File: config.mk
export PLATFORM = ihp-sg13g2
export DESIGN_NAME = iot_axi_ctrl_regs_flat
export DESIGN_NICKNAME = d
export VERILOG_FILES = /design/src/rtl/iot_axi_ctrl_regs_pkg.sv /design/src/rtl/iot_axi_ctrl_regs_if.sv /design/src/rtl/iot_axi_ctrl_regs_axil.sv /design/src/rtl/iot_axi_ctrl_regs.sv /design/src/flat_wrapper.sv
export SDC_FILE = /design/constraint.sdc
export NUM_CORES = 1
export LEC_CHECK = 0
export BUFFER_PORTS_ARGS = -buffer_cell sg13g2_buf_4
export CORE_UTILIZATION = 50
export DETAILED_ROUTE_END_ITERATION = 8
export PLACE_DENSITY_LB_ADDON = 0.25
export SYNTH_ARGS = -nofsm -noshare
export SYNTH_HDL_FRONTEND = slang
export SYNTH_HIERARCHICAL = 1
export SYNTH_SLANG_ARGS = --single-unit
File: constraint.sdc
create_clock -name clk -period 1.8 [get_ports clk]
set_input_delay 0.18 -clock clk [delete_from_list [all_inputs] [get_ports clk]]
set_output_delay 0.18 -clock clk [all_outputs]
set_load 0.02 [all_outputs]
File: src/rtl/iot_axi_ctrl_regs_pkg.sv
// Shared register map, bit positions, response codes and bus payload types
// for the iot_controller host register file.
package iot_ctrl_regs_pkg;

    localparam int unsigned DATA_W = 32;
    localparam int unsigned STRB_W = 4;

    // Byte offsets of the architected registers
    localparam logic [7:0] REG_CTRL    = 8'h00;
    localparam logic [7:0] REG_STATUS  = 8'h04;
    localparam logic [7:0] REG_NUM_VEC = 8'h08;
    localparam logic [7:0] REG_IRQ_EN  = 8'h0C;
    localparam logic [7:0] REG_CYCLES  = 8'h10;

    // CTRL bits
    localparam int unsigned START_BIT = 0;
    localparam int unsigned CLR_BIT   = 1;

    // STATUS bits
    localparam int unsigned DONE_BIT = 0;
    localparam int unsigned IDLE_BIT = 1;
    localparam int unsigned ERR_BIT  = 2;

    localparam logic [1:0] RESP_OKAY   = 2'b00;
    localparam logic [1:0] RESP_SLVERR = 2'b10;

    typedef enum logic [2:0] {
        SEL_CTRL,
        SEL_STATUS,
        SEL_NUM_VEC,
        SEL_IRQ_EN,
        SEL_CYCLES,
        SEL_NONE
    } reg_sel_e;

    // Committed write presented by the handshake engine to the register decode
    typedef struct packed {
        logic [DATA_W-1:0] addr;
        logic [DATA_W-1:0] data;
        logic [STRB_W-1:0] strb;
    } wr_req_t;

    // Map a byte address to a register select; the two low address bits are ignored
    function automatic reg_sel_e reg_decode(input logic [DATA_W-1:0] byte_addr);
        logic [DATA_W-1:0] word_addr;
        word_addr = byte_addr & 32'hFFFF_FFFC;
        case (word_addr)
            32'(REG_CTRL):    return SEL_CTRL;
            32'(REG_STATUS):  return SEL_STATUS;
            32'(REG_NUM_VEC): return SEL_NUM_VEC;
            32'(REG_IRQ_EN):  return SEL_IRQ_EN;
            32'(REG_CYCLES):  return SEL_CYCLES;
            default:          return SEL_NONE;
        endcase
    endfunction

endpackage

File: src/rtl/iot_axi_ctrl_regs_if.sv
// AXI4-Lite bus between a host master and the controller register slave.
interface iot_axi_ctrl_regs_if #(
    parameter int unsigned ADDR_W = 6
);
    logic [ADDR_W-1:0] s_axi_awaddr;
    logic              s_axi_awvalid;
    logic              s_axi_awready;
    logic [31:0]       s_axi_wdata;
    logic [3:0]        s_axi_wstrb;
    logic              s_axi_wvalid;
    logic              s_axi_wready;
    logic [1:0]        s_axi_bresp;
    logic              s_axi_bvalid;
    logic              s_axi_bready;
    logic [ADDR_W-1:0] s_axi_araddr;
    logic              s_axi_arvalid;
    logic              s_axi_arready;
    logic [31:0]       s_axi_rdata;
    logic [1:0]        s_axi_rresp;
    logic              s_axi_rvalid;
    logic              s_axi_rready;

    modport master (
        output s_axi_awaddr, s_axi_awvalid, input s_axi_awready,
        output s_axi_wdata, s_axi_wstrb, s_axi_wvalid, input s_axi_wready,
        input  s_axi_bresp, s_axi_bvalid, output s_axi_bready,
        output s_axi_araddr, s_axi_arvalid, input s_axi_arready,
        input  s_axi_rdata, s_axi_rresp, s_axi_rvalid, output s_axi_rready
    );

    modport slave (
        input  s_axi_awaddr, s_axi_awvalid, output s_axi_awready,
        input  s_axi_wdata, s_axi_wstrb, s_axi_wvalid, output s_axi_wready,
        output s_axi_bresp, s_axi_bvalid, input s_axi_bready,
        input  s_axi_araddr, s_axi_arvalid, output s_axi_arready,
        output s_axi_rdata, s_axi_rresp, s_axi_rvalid, input s_axi_rready
    );
endinterface

File: src/rtl/iot_axi_ctrl_regs_axil.sv
// AXI4-Lite handshake engine: latches AW and W independently, emits a
// single-cycle write commit once both are held, and samples read data on the
// AR handshake. Register semantics live in the parent.
module iot_axil_slave_if
    import iot_ctrl_regs_pkg::*;
#(
    parameter int unsigned ADDR_W = 6
) (
    input  logic              clk,
    input  logic              rst,
    iot_axi_ctrl_regs_if.slave s_axi,
    output logic              wr_en_c,
    output wr_req_t           wr_req_c,
    input  logic [1:0]        wr_resp_i,
    output logic [DATA_W-1:0] rd_addr_c,
    input  logic [DATA_W-1:0] rd_data_i,
    input  logic [1:0]        rd_resp_i
);

    logic              awready_q, awready_d;
    logic              wready_q,  wready_d;
    logic              aw_held_q, aw_held_d;
    logic              w_held_q,  w_held_d;
    logic [ADDR_W-1:0] aw_addr_q, aw_addr_d;
    logic [31:0]       w_data_q,  w_data_d;
    logic [3:0]        w_strb_q,  w_strb_d;
    logic              bvalid_q,  bvalid_d;
    logic [1:0]        bresp_q,   bresp_d;
    logic              arready_q, arready_d;
    logic              rvalid_q,  rvalid_d;
    logic [31:0]       rdata_q,   rdata_d;
    logic [1:0]        rresp_q,   rresp_d;

    logic aw_hs_c, w_hs_c, ar_hs_c;
    logic aw_have_c, w_have_c;

    assign aw_hs_c   = s_axi.s_axi_awvalid & awready_q;
    assign w_hs_c    = s_axi.s_axi_wvalid & wready_q;
    assign ar_hs_c   = s_axi.s_axi_arvalid & arready_q;
    assign aw_have_c = aw_held_q | aw_hs_c;
    assign w_have_c  = w_held_q | w_hs_c;

    // Commit in the first cycle both halves are available, bypassing the latches
    assign wr_en_c       = aw_have_c & w_have_c;
    assign wr_req_c.addr = 32'(aw_hs_c ? s_axi.s_axi_awaddr : aw_addr_q);
    assign wr_req_c.data = w_hs_c ? s_axi.s_axi_wdata : w_data_q;
    assign wr_req_c.strb = w_hs_c ? s_axi.s_axi_wstrb : w_strb_q;
    assign rd_addr_c     = 32'(s_axi.s_axi_araddr);

    assign s_axi.s_axi_awready = awready_q;
    assign s_axi.s_axi_wready  = wready_q;
    assign s_axi.s_axi_bvalid  = bvalid_q;
    assign s_axi.s_axi_bresp   = bresp_q;
    assign s_axi.s_axi_arready = arready_q;
    assign s_axi.s_axi_rvalid  = rvalid_q;
    assign s_axi.s_axi_rdata   = rdata_q;
    assign s_axi.s_axi_rresp   = rresp_q;

    // Next-state for both channels; readies stay low while a response is pending
    always_comb begin
        aw_addr_d = aw_addr_q;
        w_data_d  = w_data_q;
        w_strb_d  = w_strb_q;
        bvalid_d  = bvalid_q;
        bresp_d   = bresp_q;
        rvalid_d  = rvalid_q;
        rdata_d   = rdata_q;
        rresp_d   = rresp_q;

        if (aw_hs_c) begin
            aw_addr_d = s_axi.s_axi_awaddr;
        end
        if (w_hs_c) begin
            w_data_d = s_axi.s_axi_wdata;
            w_strb_d = s_axi.s_axi_wstrb;
        end
        aw_held_d = aw_have_c & ~wr_en_c;
        w_held_d  = w_have_c & ~wr_en_c;

        if (wr_en_c) begin
            bvalid_d = 1'b1;
            bresp_d  = wr_resp_i;
        end else if (s_axi.s_axi_bready) begin
            bvalid_d = 1'b0;
        end
        awready_d = ~aw_held_d & ~bvalid_d;
        wready_d  = ~w_held_d & ~bvalid_d;

        if (ar_hs_c) begin
            rvalid_d = 1'b1;
            rdata_d  = rd_data_i;
            rresp_d  = rd_resp_i;
        end else if (s_axi.s_axi_rready) begin
            rvalid_d = 1'b0;
        end
        arready_d = ~rvalid_d;
    end

    // Channel state registers; reset abandons any transaction in flight
    always_ff @(posedge clk) begin
        if (rst) begin
            awready_q <= 1'b0;
            wready_q  <= 1'b0;
            aw_held_q <= 1'b0;
            w_held_q  <= 1'b0;
            aw_addr_q <= '0;
            w_data_q  <= '0;
            w_strb_q  <= '0;
            bvalid_q  <= 1'b0;
            bresp_q   <= RESP_OKAY;
            arready_q <= 1'b0;
            rvalid_q  <= 1'b0;
            rdata_q   <= '0;
            rresp_q   <= RESP_OKAY;
        end else begin
            awready_q <= awready_d;
            wready_q  <= wready_d;
            aw_held_q <= aw_held_d;
            w_held_q  <= w_held_d;
            aw_addr_q <= aw_addr_d;
            w_data_q  <= w_data_d;
            w_strb_q  <= w_strb_d;
            bvalid_q  <= bvalid_d;
            bresp_q   <= bresp_d;
            arready_q <= arready_d;
            rvalid_q  <= rvalid_d;
            rdata_q   <= rdata_d;
            rresp_q   <= rresp_d;
        end
    end

endmodule

File: src/rtl/iot_axi_ctrl_regs.sv
// Host-facing register file for iot_controller: START/CLR_IRQ pulses,
// vector count, status, interrupt and busy-cycle counter.
module iot_axi_ctrl_regs
    import iot_ctrl_regs_pkg::*;
#(
    parameter int unsigned AXI_ADDR_WIDTH = 6,
    parameter int unsigned CNT_WIDTH      = 32
) (
    input  logic               clk,
    input  logic               rst,
    iot_axi_ctrl_regs_if.slave s_axi,
    output logic               ctrl_start,
    output logic               ctrl_clear_irq,
    output logic [15:0]        ctrl_num_vectors,
    input  logic               ctrl_done,
    input  logic               ctrl_idle,
    output logic               irq
);

    logic              wr_en_c;
    wr_req_t           wr_req_c;
    logic [1:0]        wr_resp_c;
    logic [DATA_W-1:0] rd_addr_c;
    logic [DATA_W-1:0] rd_data_c;
    logic [1:0]        rd_resp_c;
    reg_sel_e          wr_sel_c;
    reg_sel_e          rd_sel_c;

    logic [15:0]          num_vec_q, num_vec_d;
    logic                 irq_en_q,  irq_en_d;
    logic                 err_q,     err_d;
    logic [CNT_WIDTH-1:0] cycles_q,  cycles_d;
    logic                 start_q,   start_d;
    logic                 clr_q,     clr_d;
    logic                 irq_q,     irq_d;

    logic unused_wr_bits;
    assign unused_wr_bits = ^{wr_req_c.data[31:16], wr_req_c.strb[3:2]};

    iot_axil_slave_if #(
        .ADDR_W (AXI_ADDR_WIDTH)
    ) u_axil (
        .clk       (clk),
        .rst       (rst),
        .s_axi     (s_axi),
        .wr_en_c   (wr_en_c),
        .wr_req_c  (wr_req_c),
        .wr_resp_i (wr_resp_c),
        .rd_addr_c (rd_addr_c),
        .rd_data_i (rd_data_c),
        .rd_resp_i (rd_resp_c)
    );

    assign wr_sel_c  = reg_decode(wr_req_c.addr);
    assign rd_sel_c  = reg_decode(rd_addr_c);
    assign wr_resp_c = (wr_sel_c == SEL_NONE) ? RESP_SLVERR : RESP_OKAY;

    assign ctrl_start       = start_q;
    assign ctrl_clear_irq   = clr_q;
    assign ctrl_num_vectors = num_vec_q;
    assign irq              = irq_q;

    // Read mux over current register state (pre-write values on a same-cycle write)
    always_comb begin
        rd_data_c = '0;
        rd_resp_c = RESP_OKAY;
        case (rd_sel_c)
            SEL_STATUS: begin
                rd_data_c[DONE_BIT] = ctrl_done;
                rd_data_c[IDLE_BIT] = ctrl_idle;
                rd_data_c[ERR_BIT]  = err_q;
            end
            SEL_NUM_VEC: rd_data_c = 32'(num_vec_q);
            SEL_IRQ_EN:  rd_data_c = 32'(irq_en_q);
            SEL_CYCLES:  rd_data_c = 32'(cycles_q);
            SEL_NONE:    rd_resp_c = RESP_SLVERR;
            default:     rd_data_c = '0;
        endcase
    end

    // Register updates, command pulses and busy-cycle counting
    always_comb begin
        num_vec_d = num_vec_q;
        irq_en_d  = irq_en_q;
        err_d     = err_q;
        cycles_d  = cycles_q;
        start_d   = 1'b0;
        clr_d     = 1'b0;
        irq_d     = ctrl_done & irq_en_q;

        if (!ctrl_idle && !ctrl_done && (cycles_q != '1)) begin
            cycles_d = cycles_q + CNT_WIDTH'(1);
        end

        if (wr_en_c) begin
            case (wr_sel_c)
                SEL_CTRL: begin
                    if (wr_req_c.strb[0]) begin
                        if (wr_req_c.data[CLR_BIT]) begin
                            clr_d = 1'b1;
                            err_d = 1'b0;
                        end
                        // A refused start sets err even when CLR_IRQ is written alongside
                        if (wr_req_c.data[START_BIT]) begin
                            if (ctrl_idle && (num_vec_q != '0)) begin
                                start_d  = 1'b1;
                                cycles_d = '0;
                            end else begin
                                err_d = 1'b1;
                            end
                        end
                    end
                end
                SEL_NUM_VEC: begin
                    if (ctrl_idle) begin
                        if (wr_req_c.strb[0]) num_vec_d[7:0]  = wr_req_c.data[7:0];
                        if (wr_req_c.strb[1]) num_vec_d[15:8] = wr_req_c.data[15:8];
                    end else begin
                        err_d = 1'b1;
                    end
                end
                SEL_IRQ_EN: begin
                    if (wr_req_c.strb[0]) irq_en_d = wr_req_c.data[0];
                end
                default: begin
                    err_d = err_q;
                end
            endcase
        end
    end

    // Register state; reset drops every output and suppresses pending pulses
    always_ff @(posedge clk) begin
        if (rst) begin
            num_vec_q <= '0;
            irq_en_q  <= 1'b0;
            err_q     <= 1'b0;
            cycles_q  <= '0;
            start_q   <= 1'b0;
            clr_q     <= 1'b0;
            irq_q     <= 1'b0;
        end else begin
            num_vec_q <= num_vec_d;
            irq_en_q  <= irq_en_d;
            err_q     <= err_d;
            cycles_q  <= cycles_d;
            start_q   <= start_d;
            clr_q     <= clr_d;
            irq_q     <= irq_d;
        end
    end

endmodule

File: src/flat_wrapper.sv
// flat-port wrapper written by rule: the top's interface ports become plain ports
module iot_axi_ctrl_regs_flat import iot_ctrl_regs_pkg::*;
#(
    parameter int unsigned AXI_ADDR_WIDTH = 6,
    parameter int unsigned CNT_WIDTH      = 32
)
  (clk, rst, ctrl_start, ctrl_clear_irq, ctrl_num_vectors, ctrl_done, ctrl_idle, irq, s_axi_s_axi_awaddr, s_axi_s_axi_awvalid, s_axi_s_axi_awready, s_axi_s_axi_wdata, s_axi_s_axi_wstrb, s_axi_s_axi_wvalid, s_axi_s_axi_wready, s_axi_s_axi_bresp, s_axi_s_axi_bvalid, s_axi_s_axi_bready, s_axi_s_axi_araddr, s_axi_s_axi_arvalid, s_axi_s_axi_arready, s_axi_s_axi_rdata, s_axi_s_axi_rresp, s_axi_s_axi_rvalid, s_axi_s_axi_rready);
  iot_axi_ctrl_regs_if s_axi_i ();
  input  logic clk;
  input  logic rst;
  output logic ctrl_start;
  output logic ctrl_clear_irq;
  output logic [15:0] ctrl_num_vectors;
  input  logic ctrl_done;
  input  logic ctrl_idle;
  output logic irq;
  input wire logic [$bits(s_axi_i.s_axi_awaddr)-1:0] s_axi_s_axi_awaddr;
  input wire logic [$bits(s_axi_i.s_axi_awvalid)-1:0] s_axi_s_axi_awvalid;
  output wire logic [$bits(s_axi_i.s_axi_awready)-1:0] s_axi_s_axi_awready;
  input wire logic [$bits(s_axi_i.s_axi_wdata)-1:0] s_axi_s_axi_wdata;
  input wire logic [$bits(s_axi_i.s_axi_wstrb)-1:0] s_axi_s_axi_wstrb;
  input wire logic [$bits(s_axi_i.s_axi_wvalid)-1:0] s_axi_s_axi_wvalid;
  output wire logic [$bits(s_axi_i.s_axi_wready)-1:0] s_axi_s_axi_wready;
  output wire logic [$bits(s_axi_i.s_axi_bresp)-1:0] s_axi_s_axi_bresp;
  output wire logic [$bits(s_axi_i.s_axi_bvalid)-1:0] s_axi_s_axi_bvalid;
  input wire logic [$bits(s_axi_i.s_axi_bready)-1:0] s_axi_s_axi_bready;
  input wire logic [$bits(s_axi_i.s_axi_araddr)-1:0] s_axi_s_axi_araddr;
  input wire logic [$bits(s_axi_i.s_axi_arvalid)-1:0] s_axi_s_axi_arvalid;
  output wire logic [$bits(s_axi_i.s_axi_arready)-1:0] s_axi_s_axi_arready;
  output wire logic [$bits(s_axi_i.s_axi_rdata)-1:0] s_axi_s_axi_rdata;
  output wire logic [$bits(s_axi_i.s_axi_rresp)-1:0] s_axi_s_axi_rresp;
  output wire logic [$bits(s_axi_i.s_axi_rvalid)-1:0] s_axi_s_axi_rvalid;
  input wire logic [$bits(s_axi_i.s_axi_rready)-1:0] s_axi_s_axi_rready;
  assign s_axi_i.s_axi_awaddr = s_axi_s_axi_awaddr;
  assign s_axi_i.s_axi_awvalid = s_axi_s_axi_awvalid;
  assign s_axi_s_axi_awready = s_axi_i.s_axi_awready;
  assign s_axi_i.s_axi_wdata = s_axi_s_axi_wdata;
  assign s_axi_i.s_axi_wstrb = s_axi_s_axi_wstrb;
  assign s_axi_i.s_axi_wvalid = s_axi_s_axi_wvalid;
  assign s_axi_s_axi_wready = s_axi_i.s_axi_wready;
  assign s_axi_s_axi_bresp = s_axi_i.s_axi_bresp;
  assign s_axi_s_axi_bvalid = s_axi_i.s_axi_bvalid;
  assign s_axi_i.s_axi_bready = s_axi_s_axi_bready;
  assign s_axi_i.s_axi_araddr = s_axi_s_axi_araddr;
  assign s_axi_i.s_axi_arvalid = s_axi_s_axi_arvalid;
  assign s_axi_s_axi_arready = s_axi_i.s_axi_arready;
  assign s_axi_s_axi_rdata = s_axi_i.s_axi_rdata;
  assign s_axi_s_axi_rresp = s_axi_i.s_axi_rresp;
  assign s_axi_s_axi_rvalid = s_axi_i.s_axi_rvalid;
  assign s_axi_i.s_axi_rready = s_axi_s_axi_rready;
  iot_axi_ctrl_regs #(.AXI_ADDR_WIDTH(AXI_ADDR_WIDTH), .CNT_WIDTH(CNT_WIDTH)) u_core (.clk(clk), .rst(rst), .s_axi(s_axi_i), .ctrl_start(ctrl_start), .ctrl_clear_irq(ctrl_clear_irq), .ctrl_num_vectors(ctrl_num_vectors), .ctrl_done(ctrl_done), .ctrl_idle(ctrl_idle), .irq(irq));
endmodule
======== Yosys cells after proc, flatten, opt, wreduce, memory -nomap -nowiden ========
Index checks and enable logic that the tools add are counted.
operators by class
  add/sub/neg operators ................... 1
  eq/ne operators ......................... 19
  multiplexer cells ....................... 27
  bitwise operators ....................... 19
  reduce and logical (&&, ||, !) cells .... 16
operators by type and width
  kind                     count
  $mux W32                 6
  $logic_not A32 Y1        2
  $pmux W29 S2             1
  $add A32 B1 Y32 const B  1
  $ne A32 B32 Y1 const B   1
  $pmux W3 S5              2
  $eq A4 B2 Y1 const B     4
  $mux W16                 1
  $reduce_bool A16 Y1      1
  $eq A3 B2 Y1 const B     4
  $pmux W3 S4              1
  $reduce_and A4 Y1        3
  $mux W1                  11
  $and A1 B1 Y1            9
  $eq A3 B3 Y1 const B     3
  $eq A4 B1 Y1 const B     2
  $eq A4 B3 Y1 const B     2
  $not A1 Y1               8
  $mux W2                  3
  $mux W6                  1
  $reduce_or A5 Y1         1
  $ne A2 B2 Y1 const B     2
  $reduce_or A4 Y1         1
  $eq A3 B1 Y1 const B     1
  7 further kinds          11
storage, ports and cells
  register bits ........................... 120
  output and inout port bits .............. 60

======== Depth between registers and ports, before layout ========
Gate-level depths: netlist (run 1).
  word-level depth ........................ 9
  depth in mapped cells ................... 11
  gate-level depth less buffers ........... 8

======== Cells and area by module ========
The synthesis (run 1) kept the hierarchy.
by module, submodules not included
  module             instances  cells an instance  area an instance (µm²)  sequential area each (µm²)
  iot_axil_slave_if  1          378                7,141.5                 4,164.0
  iot_axi_ctrl_regs  1          432                6,533.1                 2,596.4

======== Worst setup path after synthesis (run 1) ========
No wires, ideal clock.
  path kind ............................... reg2reg
  start point ............................. reg u_core.u_axil.awready_q (netlist: u_core/u_axil/s_axi.s_axi_awready)
  end point ............................... reg u_core.cycles_q[18]
  setup time .............................. 125 ps
  arrival ................................. 1,528 ps
  required time ........................... 1,675 ps
  path slack .............................. 147 ps
  cell stages (with the launch flop) ...... 12
  period minus slack after synthesis ...... 1,653 ps
  path through ............................ dfrbpq_1 > nand2_2 > mux2_1 > nor4_2 > nand4_1 > buf_4 > nor4_2 > or2_1 > buf_8 > buf_16 > buf_16 > a21oi_2
RTL lines
  element                   line                           RTL
  start: declaration        iot_axi_ctrl_regs_axil.sv:20   logic awready_q, awready_d;
  start signal: assignment  iot_axi_ctrl_regs_axil.sv:116  awready_q <= awready_d;
  end signal: assignment    iot_axi_ctrl_regs.sv:146       cycles_q <= cycles_d;
  end: declaration          iot_axi_ctrl_regs.sv:32        logic [CNT_WIDTH-1:0] cycles_q, cycles_d;

======== Final worst setup path (run 1) ========
  start point ............................. reg u_core.cycles_q[10]
  end point ............................... reg u_core.cycles_q[27]
between the ends
  longest elaborated chain between the ends .. 8
ends and longest elaborated chain
  element                                                  line                      RTL
  branches (longest 2 deep; another with $add A32 B1 Y32)  n/a
  $mux W32 (*)                                             iot_axi_ctrl_regs.sv:91   if (!ctrl_idle && !ctrl_done && (cycles_q != '1)) begin
  $mux W32                                                 iot_axi_ctrl_regs.sv:105  if (ctrl_idle && (num_vec_q != '0)) begin
  $mux W32                                                 iot_axi_ctrl_regs.sv:104  if (wr_req_c.data[START_BIT]) begin
  $mux W32                                                 iot_axi_ctrl_regs.sv:98   if (wr_req_c.strb[0]) begin
  $mux W32                                                 iot_axi_ctrl_regs.sv:96   case (wr_sel_c)
  $mux W32 (*)                                             iot_axi_ctrl_regs.sv:95   if (wr_en_c) begin
Mark *: on every way between the ends.
A chain may end at the register's enable or synchronous reset.

==> impl_metrics.tcl, run 1 <==
set metrics [dict create \
    boundaryPins 117 \
    path_max_fanout 8 \
    maxSlewHeadroom_pct 87.6 \
    critPathLaunchType "flop" \
    grt_first_pass_wirelength_um 35400 \
    vias 5515 \
    pre_cts_slack_ns 0.0858 \
    r2r_slack_ns 0.14 \
    postCtsSetupBuffers 0 \
    worstPathArrival_ns 1.91 \
    cts-buffers-inserted 49 \
    post-route-period-util_pct 92.3 \
    powerDensity_nw_per_um2 486 \
    grt_max_degree 17 \
    drtPass1Iterations 4 \
    die_h_um 190 \
    grtUsageTotal_pct 8.43 \
    nWellTaps 0 \
    leakage_nw 594 \
    setup-tns-final_ns 0 \
    ys_warn_count 5 \
    synth.cell_area_sq_um 12100 \
    finalSetupViolCount 0 \
    rr_endpoint "u_core/cycles_q[27]$_SDFF_PP0_" \
    worst-setup-path-type "flop to flop" \
    min_to "u_core/u_axil/s_axi.s_axi_arready$_SDFF_PP0_" \
    overflow 0 \
    r2r_cells 5 \
    fmax_mhz 602 \
    final_area_sq_um 15600 \
    setup_ws_ns 0.138 \
    power_frac_seq_pct 47.7 \
    power.switching_mw 1.20 \
    die_w_um 190 \
    fin_nets 1071 \
    path_clk_slew_ns 0.02 \
    holdWs_ns 0.0461 \
    core-area_sq_um 23400 \
    final_hold_viol_count 0 \
    routed_wirelength_um 22200 \
    via_per_inst 5.40 \
    finalCriticalPeriod_ns 1.66 \
    cap_violations 0 \
    antenna_found_initial 0 \
    clock-sinks 118 \
    hp-class "primary input to flop" \
    worst_hold_path.num_cells 3 \
    tightest_slew_ns 0.312 \
    cp-end-kind "flop" \
    cp_slowest_cell "nand4_1" \
    finalMaxSlewViolations 0 \
    num_rows 40 \
    violations "max-fanout violations" \
    antenna_left 0 \
    area_delta_synth_final_pct 29.6 \
    drc_errors 0 \
    clock_latency_ns 0.37 \
    synthCells 746 \
    antenna_cells 0 \
    final_cells 1022 \
    place_area_sq_um 14000 \
    initial_utilization_pct 51.6 \
    swShare_pct 15.8 \
    crit_required_ns 2.05 \
    cts_tree "done" \
    die-area_sq_um 36200 \
    regToRegStartpoint "u_core/cycles_q[10]$_SDFF_PP0_" \
    holdCritStartpoint "s_axi_s_axi_rready" \
    internal_power_mw 6.39 \
    crit_chain "nand4_1, nor2_2, nand4_1, nor4_1, mux2_1" \
    fill_cells 1137 \
    layout-drive-gt1-share_pct 19.7 \
    gp_congestion 0.498 \
    root_buffer "buf_8" \
    drv_fanout 1 \
    drt_iter0_drc 236 \
    power.share.clock_pct 48.3 \
    syn_area_per_cell_sq_um 16.2 \
    place_inst 961 \
    first_global_vias 5601 \
    status "finished with violations" \
    io_buffers 94 \
    routedWlPerCell_um 21.7 \
    regArea_sq_um 5780 \
    max_stage_delay_ns 0.33 \
    p_comb_share_pct 4.0 \
    htreeDepth 5 \
    skew_ns 0.0100 \
    cts_max_path_buffers 3 \
    ir_worst_vdd_uv 9920 \
    cpMostUsedCell "nand4_1" \
    grt_setup_unrepaired "false" \
    multi_input_area_sq_um 4980 \
    dp_hpwl_um 16800 \
]
## registers in the layout, indices dropped and copies added (netlist names), 2 cells and up
register / cells
u_core/cycles_q: 32
u_core/u_axil/s_axi.s_axi_rdata: 32
u_core/ctrl_num_vectors: 16
u_core/u_axil/w_data_q: 16
u_core/u_axil/aw_addr_q: 4
u_core/u_axil/s_axi.s_axi_bresp: 2
u_core/u_axil/s_axi.s_axi_rresp: 2
u_core/u_axil/w_strb_q: 2
## layer usage
layer	GRT usage (%)	share of wire, %	routed length, um	vias to the layer above
Metal4	0.160	3.0	664	3
Metal3	13.5	45	10100	113
Metal2	20.8	52	11500	2423
Metal5	0	0.072	16	-
Metal1	-	-	-	2976
## worst max-delay path by stage
| stage | from | to | slack, ns | cells past startpoint |
|---|---|---|---|---|
| after floorplan | u_core/u_axil/s_axi.s_axi_awready$_SDFF_PP0_ | u_core/cycles_q[18]$_SDFF_PP0_ | 0.18 | 11 |
| after global placement | s_axi_s_axi_awvalid | u_core/cycles_q[28]$_SDFF_PP0_ | 0.1 | 10 |
| after global routing | u_core/u_axil/s_axi.s_axi_awready$_SDFF_PP0_ | u_core/ctrl_num_vectors[10]$_SDFFE_PP0P_ | 0.0007 | 10 |
| after CTS | u_core/u_axil/s_axi.s_axi_awready$_SDFF_PP0_ | u_core/cycles_q[13]$_SDFF_PP0_ | 0.08 | 9 |
| after detailed placement | s_axi_s_axi_awvalid | u_core/cycles_q[28]$_SDFF_PP0_ | 0.09 | 10 |
| final | u_core/cycles_q[10]$_SDFF_PP0_ | u_core/cycles_q[27]$_SDFF_PP0_ | 0.14 | 5 |
## power by group through the flow
stage / clock network [mW] / logic (mW) / registers, mW
after floorplan: 0 / 0.238 / 3.65
after global placement: 0 / 0.291 / 3.65
after detailed placement: 0 / 0.292 / 3.65
after CTS: 3.71 / 0.298 / 3.62
after global routing: 3.86 / 0.334 / 3.62
final: 3.67 / 0.303 / 3.62
## cell type report
| cell class | instances | share of cell area (%) |
|---|---|---|
| repair buffers | 156 | 12.2 |
| inverters | 25 | 0.871 |
| tie cells | 172 | 7.99 |
| clock inverters | 10 | 0.349 |
| multi-input cells | 492 | 31.9 |
| clock buffers | 49 | 9.63 |
| flip-flops and latches | 118 | 37.0 |
## stage by stage
step                      util, %  total power [mW]
after CTS                    66.8              7.63
after global routing         66.8              7.81
after global placement       60.0              3.94
after floorplan                 -              3.89
after detailed placement     60.0              3.94
final                        66.8              7.59
## layout by cell type, fill, tap and decap left out, drive strengths merged
cell type and instances:
or2 4, mux2 26, nand2 108, nor2b 30, dfrbpq 118, nand3 21, tiehi 118, a22oi 14
or3 17, a21oi 81, buf 203, inv 35, nand4 22, or4 2, o21ai 26, dlygate4sd3 2
nor4 28, nand2b 20, a21o 3, nor2 21, and4 8, tielo 54, and2 29, and3 3
nor3 26, xor2 1, xnor2 2
## worst max-delay path, delay by kind of cell (launching register included)
kind,cells,cell delay (ns)
DFF,1,0.24
muxes,1,0.21
and+or+nand+nor,4,1.08
## what timing repair did
item | CTS | global route
hold buffers | 2 | 0
hold endpoints to repair | 2 | 0
gates resized for setup | 0 | 1
endpoints found under the setup margin | 0 | 20
(Power assumes the default switching activity.)
==> inputs of run 2 (changes only) <==
SKIP_CTS_REPAIR_TIMING = 1   (was default)
SYNTH_HIERARCHICAL = default   (was 1)
==> impl_metrics.tcl, run 2 <==
set metrics [dict create \
    synth_ff_type "dfrbpq_1" \
    synth.cell_area_sq_um 10300 \
    yosysMostFrequentCell "dfrbpq_1" \
    layout-drive-gt1-share_pct 21.5 \
    drv_fanout 1 \
    powerDensity_nw_per_um2 547 \
    io_buffers 92 \
    cp-end-kind "flop" \
    ys_ff_latch 116 \
    crit_required_ns 2.04 \
    vias 4624 \
    die-area_sq_um 32000 \
    multi_input_area_sq_um 4090 \
    cts_max_path_buffers 3 \
    post-route-period-util_pct 85.1 \
    final_hold_viol_count 0 \
    area_delta_synth_final_pct 34.6 \
    wl_metal4_um 565 \
    overflow 0 \
    dp_hpwl_um 15100 \
    root_buffer "buf_8" \
    worstPathArrival_ns 1.77 \
    finalMaxSlewViolations 0 \
    seq_area_frac_synth_pct 55.0 \
    path_clk_slew_ns 0.02 \
    wl_metal2_um 11600 \
    initial_utilization_pct 51.7 \
    die_h_um 179 \
    clock-sinks 116 \
    cap_violations 0 \
    path_max_fanout 8 \
    drc_errors 0 \
    syn_area_per_cell_sq_um 18.4 \
    finalSetupViolCount 0 \
    critPathLaunchType "flop" \
    drtPass1Iterations 4 \
    synth_area_leaders "dfrbpq_1, nor2_1, mux2_1, nor3_1, a21oi_1" \
    via_per_inst 5.56 \
    antenna_left 0 \
    mostFrequentLayoutCells "dfrbpq_1, tiehi, buf_4" \
    fin_nets 879 \
    synth.largest_area_cell "dfrbpq_1" \
    synth_top_area_share_pct 55.0 \
    synthCells 563 \
    status "finished with violations" \
    place_inst 769 \
    ys_warn_count 1 \
    violations "max-fanout violations" \
    htreeDepth 5 \
    setup-tns-final_ns 0 \
    fill_cells 884 \
    cts_tree "done" \
    cts-buffers-inserted 49 \
    grt_first_pass_wirelength_um 31900 \
    grt_max_degree 17 \
    num_rows 37 \
    routed-wl-metal3_um 7760 \
    worst-setup-path-type "flop to flop" \
    antenna_cells 0 \
    clock_latency_ns 0.37 \
    final_cells 832 \
    place_area_sq_um 12300 \
    finalCriticalPeriod_ns 1.53 \
    drt_iter0_drc 207 \
    final_area_sq_um 13900 \
    grt_setup_unrepaired "false" \
    tightest_slew_ns 0.364 \
    antenna_found_initial 0 \
    gp_congestion 0.519 \
    first_global_vias 4777 \
    startpoint "u_core.u_axil.s_axi.s_axi_awready$_SDFF_PP0_" \
    synth_commonest_cells "dfrbpq_1, nor2_1, nand2_1, nor3_1, a21oi_1" \
    nWellTaps 0 \
    grtUsageTotal_pct 8.74 \
    hp-class "primary input to flop" \
    skew_ns 0.0212 \
    regToRegStartpoint "u_core.u_axil.s_axi.s_axi_awready$_SDFF_PP0_" \
    ir_worst_vdd_uv 5520 \
    holdCritStartpoint "s_axi_s_axi_awaddr[3]" \
    boundaryPins 117 \
    routedWlPerCell_um 24.0 \
    fin_util_pct 69.5 \
    maxSlewHeadroom_pct 85.5 \
    routed_wirelength_um 20000 \
    core-area_sq_um 20000 \
    die_w_um 179 \
    regArea_sq_um 5680 \
    fmax_mhz 653 \
    leakage_nw 494 \
    synth_cell_types 38 \
]
## run 2: layout make-up
type | count | area share (%)
timing repair buffer | 133 | 11.9
sequential | 116 | 40.9
clock buffer | 49 | 10.8
clock inverter | 12 | 0.470
multi-input combinational | 394 | 29.4
tie | 118 | 6.16
inverter | 10 | 0.391
## run 2: logic make-up after synthesis
group	after synthesis	synth area share, %
AO/OA/AOI/OAI	66	6.95
AND/OR/NAND/NOR	281	24.7
multiplexers	31	5.64
other	2	0.140
buffers and inverters	51	5.29
flip-flops	116	55.0
XOR/XNOR	16	2.25
## run 2: worst paths after layout
path | cells past startpoint | slack [ns] | end
setup / recovery | 7 | 0.27 | u_core.cycles_q[29]$_SDFF_PP0_
hold / removal | 3 | 0.006 | u_core.u_axil.aw_addr_q[3]$_SDFFE_PP0P_
setup reg to reg | 7 | 0.27 | u_core.cycles_q[29]$_SDFF_PP0_
hold reg to reg | 2 | 0.29 | u_core.u_axil.s_axi.s_axi_rdata[31]$_SDFFE_PP0P_
## run 2: critical path, cell delays in order, from the launching register on
cell      delay [ns]
dfrbpq_1        0.23
nand2_2         0.16
mux2_2          0.21
nand4_1         0.24
nor2_2          0.12
a21o_2          0.17
buf_1           0.20
nor3_1          0.10
## run 2: per-stage QoR
step / power, mW / setup WS [ns] / hold slack (ns)
floorplan: 3.83 / 0.431 / 0.258
global placement: 3.93 / 0.308 / 0.286
detailed placement: 3.94 / 0.232 / 0.287
CTS: 7.64 / 0.224 / -0.0282
global route: 7.83 / 0.0890 / 0.00595
finish: 7.61 / 0.267 / 0.00645
## run 2: per-layer routing
layer / track usage, % / up-vias / part of all wire, %
Metal1: - / 2461 / -
Metal2: 24.0 / 2078 / 58
Metal3: 12.0 / 83 / 39
Metal4: 0.269 / 2 / 2.8
Metal5: 0 / - / 0.025
## run 2: where the power goes
part           internal (mW)  switching [mW]
Sequential              3.57          0.0226
Clock                   2.65            1.03
Combinational          0.150           0.183
==> inputs of run 3 (changes only) <==
CORE_UTILIZATION = 35   (was 50)
==> impl_metrics.tcl, run 3 (same netlist as run 2, synthesis figures left out) <==
set metrics [dict create \
    drt_iter0_drc 217 \
    drtPass1Iterations 4 \
    antenna_cells 0 \
    gp_congestion 0.528 \
    area_delta_synth_final_pct 35.5 \
    status "finished with violations" \
    grtUsageTotal_pct 6.60 \
    crit_required_ns 2.04 \
    first_global_vias 4817 \
    finalMaxSlewViolations 0 \
    path_clk_slew_ns 0.03 \
    root_buffer "buf_8" \
    cap_violations 0 \
    worstPathArrival_ns 1.78 \
    mostFrequentLayoutCells "dfrbpq_1, tiehi, buf_4" \
    core-area_sq_um 29100 \
    place_area_sq_um 12300 \
    drc_errors 0 \
    post-route-period-util_pct 85.4 \
    hp-class "primary input to flop" \
    die_w_um 207 \
    ir_worst_vdd_uv 8050 \
    antenna_found_initial 0 \
    regToRegStartpoint "u_core.u_axil.s_axi.s_axi_awready$_SDFF_PP0_" \
    critPathLaunchType "flop" \
    grt_first_pass_wirelength_um 32400 \
    violations "max-fanout violations" \
    leakage_nw 1040 \
    grt_max_degree 17 \
    via_per_inst 5.49 \
    dp_hpwl_um 15800 \
    final_hold_viol_count 0 \
    finalSetupViolCount 0 \
    finalCriticalPeriod_ns 1.54 \
    overflow 0 \
    maxSlewHeadroom_pct 82.5 \
    num_rows 45 \
    vias 4606 \
    cp-end-kind "flop" \
    powerDensity_nw_per_um2 544 \
    tightest_slew_ns 0.438 \
    setup-tns-final_ns 0 \
    nWellTaps 0 \
    fill_cells 1684 \
    initial_utilization_pct 35.4 \
    die_h_um 207 \
    cts-buffers-inserted 49 \
    die-area_sq_um 42800 \
    skew_ns 0.00448 \
    drv_fanout 1 \
    startpoint "u_core.u_axil.s_axi.s_axi_awready$_SDFF_PP0_" \
    fmax_mhz 651 \
    routedWlPerCell_um 24.1 \
    cts_max_path_buffers 3 \
    io_buffers 92 \
    htreeDepth 5 \
    clock-sinks 116 \
    path_max_fanout 8 \
    final_area_sq_um 14000 \
    boundaryPins 117 \
    routed_wirelength_um 20200 \
    worst-setup-path-type "flop to flop" \
    antenna_left 0 \
    fin_nets 886 \
    grt_setup_unrepaired "false" \
    holdCritStartpoint "ctrl_idle" \
    cts_tree "done" \
    layout-drive-gt1-share_pct 21.2 \
    clock_latency_ns 0.37 \
]
==> run 3: changes by cell type in the layout (fill, tap and decap cells not counted), sizes merged <==
cell         delta
dlygate4sd3     +3
buf             +4
==> run 3: stage by stage <==
stage / hold slack, ns / total power [mW] / util (%) / setup slack (ns) / std cells
2_1_floorplan: 0.258 / 3.83 / - / 0.431 / 679
5_1_grt: 0.00923 / 7.85 / 48.0 / 0.113 / 839
4_1_cts: -0.0477 / 7.66 / 47.7 / 0.259 / 834
3_3_place_gp: 0.288 / 3.94 / 42.4 / 0.278 / 773
6_report: 0.0336 / 7.62 / 48.0 / 0.264 / 839
3_5_place_dp: 0.283 / 3.95 / 42.4 / 0.266 / 773
==> run 3: worst paths after layout <==
path / endpoint / slack (ns) / cells after the start
worst max-delay path: u_core.ctrl_num_vectors[9]$_SDFFE_PP0P_ / 0.26 / 7
worst min-delay path: u_core.u_axil.s_axi.s_axi_rdata[1]$_SDFFE_PP0P_ / 0.03 / 3
worst max register to register: u_core.ctrl_num_vectors[9]$_SDFFE_PP0P_ / 0.26 / 7
worst min register to register: u_core.irq$_SDFF_PP0_ / 0.28 / 2
==> run 3: per-layer routing <==
| metal | up-vias | wire length (um) | global-route usage [%] |
|---|---|---|---|
| Metal4 | 2 | 240 | 0.0729 |
| Metal1 | 2477 | - | - |
| Metal5 | - | 7 | 0 |
| Metal3 | 48 | 8530 | 10.2 |
| Metal2 | 2079 | 11400 | 16.9 |
==> run 3: worst max-delay path: stages (launching register included) <==
cell and delay, ns:
dfrbpq_1 0.24, nand2_2 0.12, mux2_2 0.19, nand3_1 0.21
nor3_2 0.12, buf_1 0.23, mux2_1 0.21, nor2b_2 0.08
==> run 3: power breakdown <==
part | switching (mW) | internal [mW]
Sequential | 0.0226 | 3.57
Clock | 1.04 | 2.65
Combinational | 0.183 | 0.156
==> run 3: layout make-up <==
class / instances / area [sq um] / share of cell area [%]
clock buffer: 49 / 1500 / 10.7
clock inverter: 12 / 65.3 / 0.467
inverter: 10 / 54.4 / 0.389
multi-input combinational: 394 / 4090 / 29.2
sequential: 116 / 5680 / 40.6
tie: 118 / 856 / 6.12
timing repair buffer: 140 / 1750 / 12.5
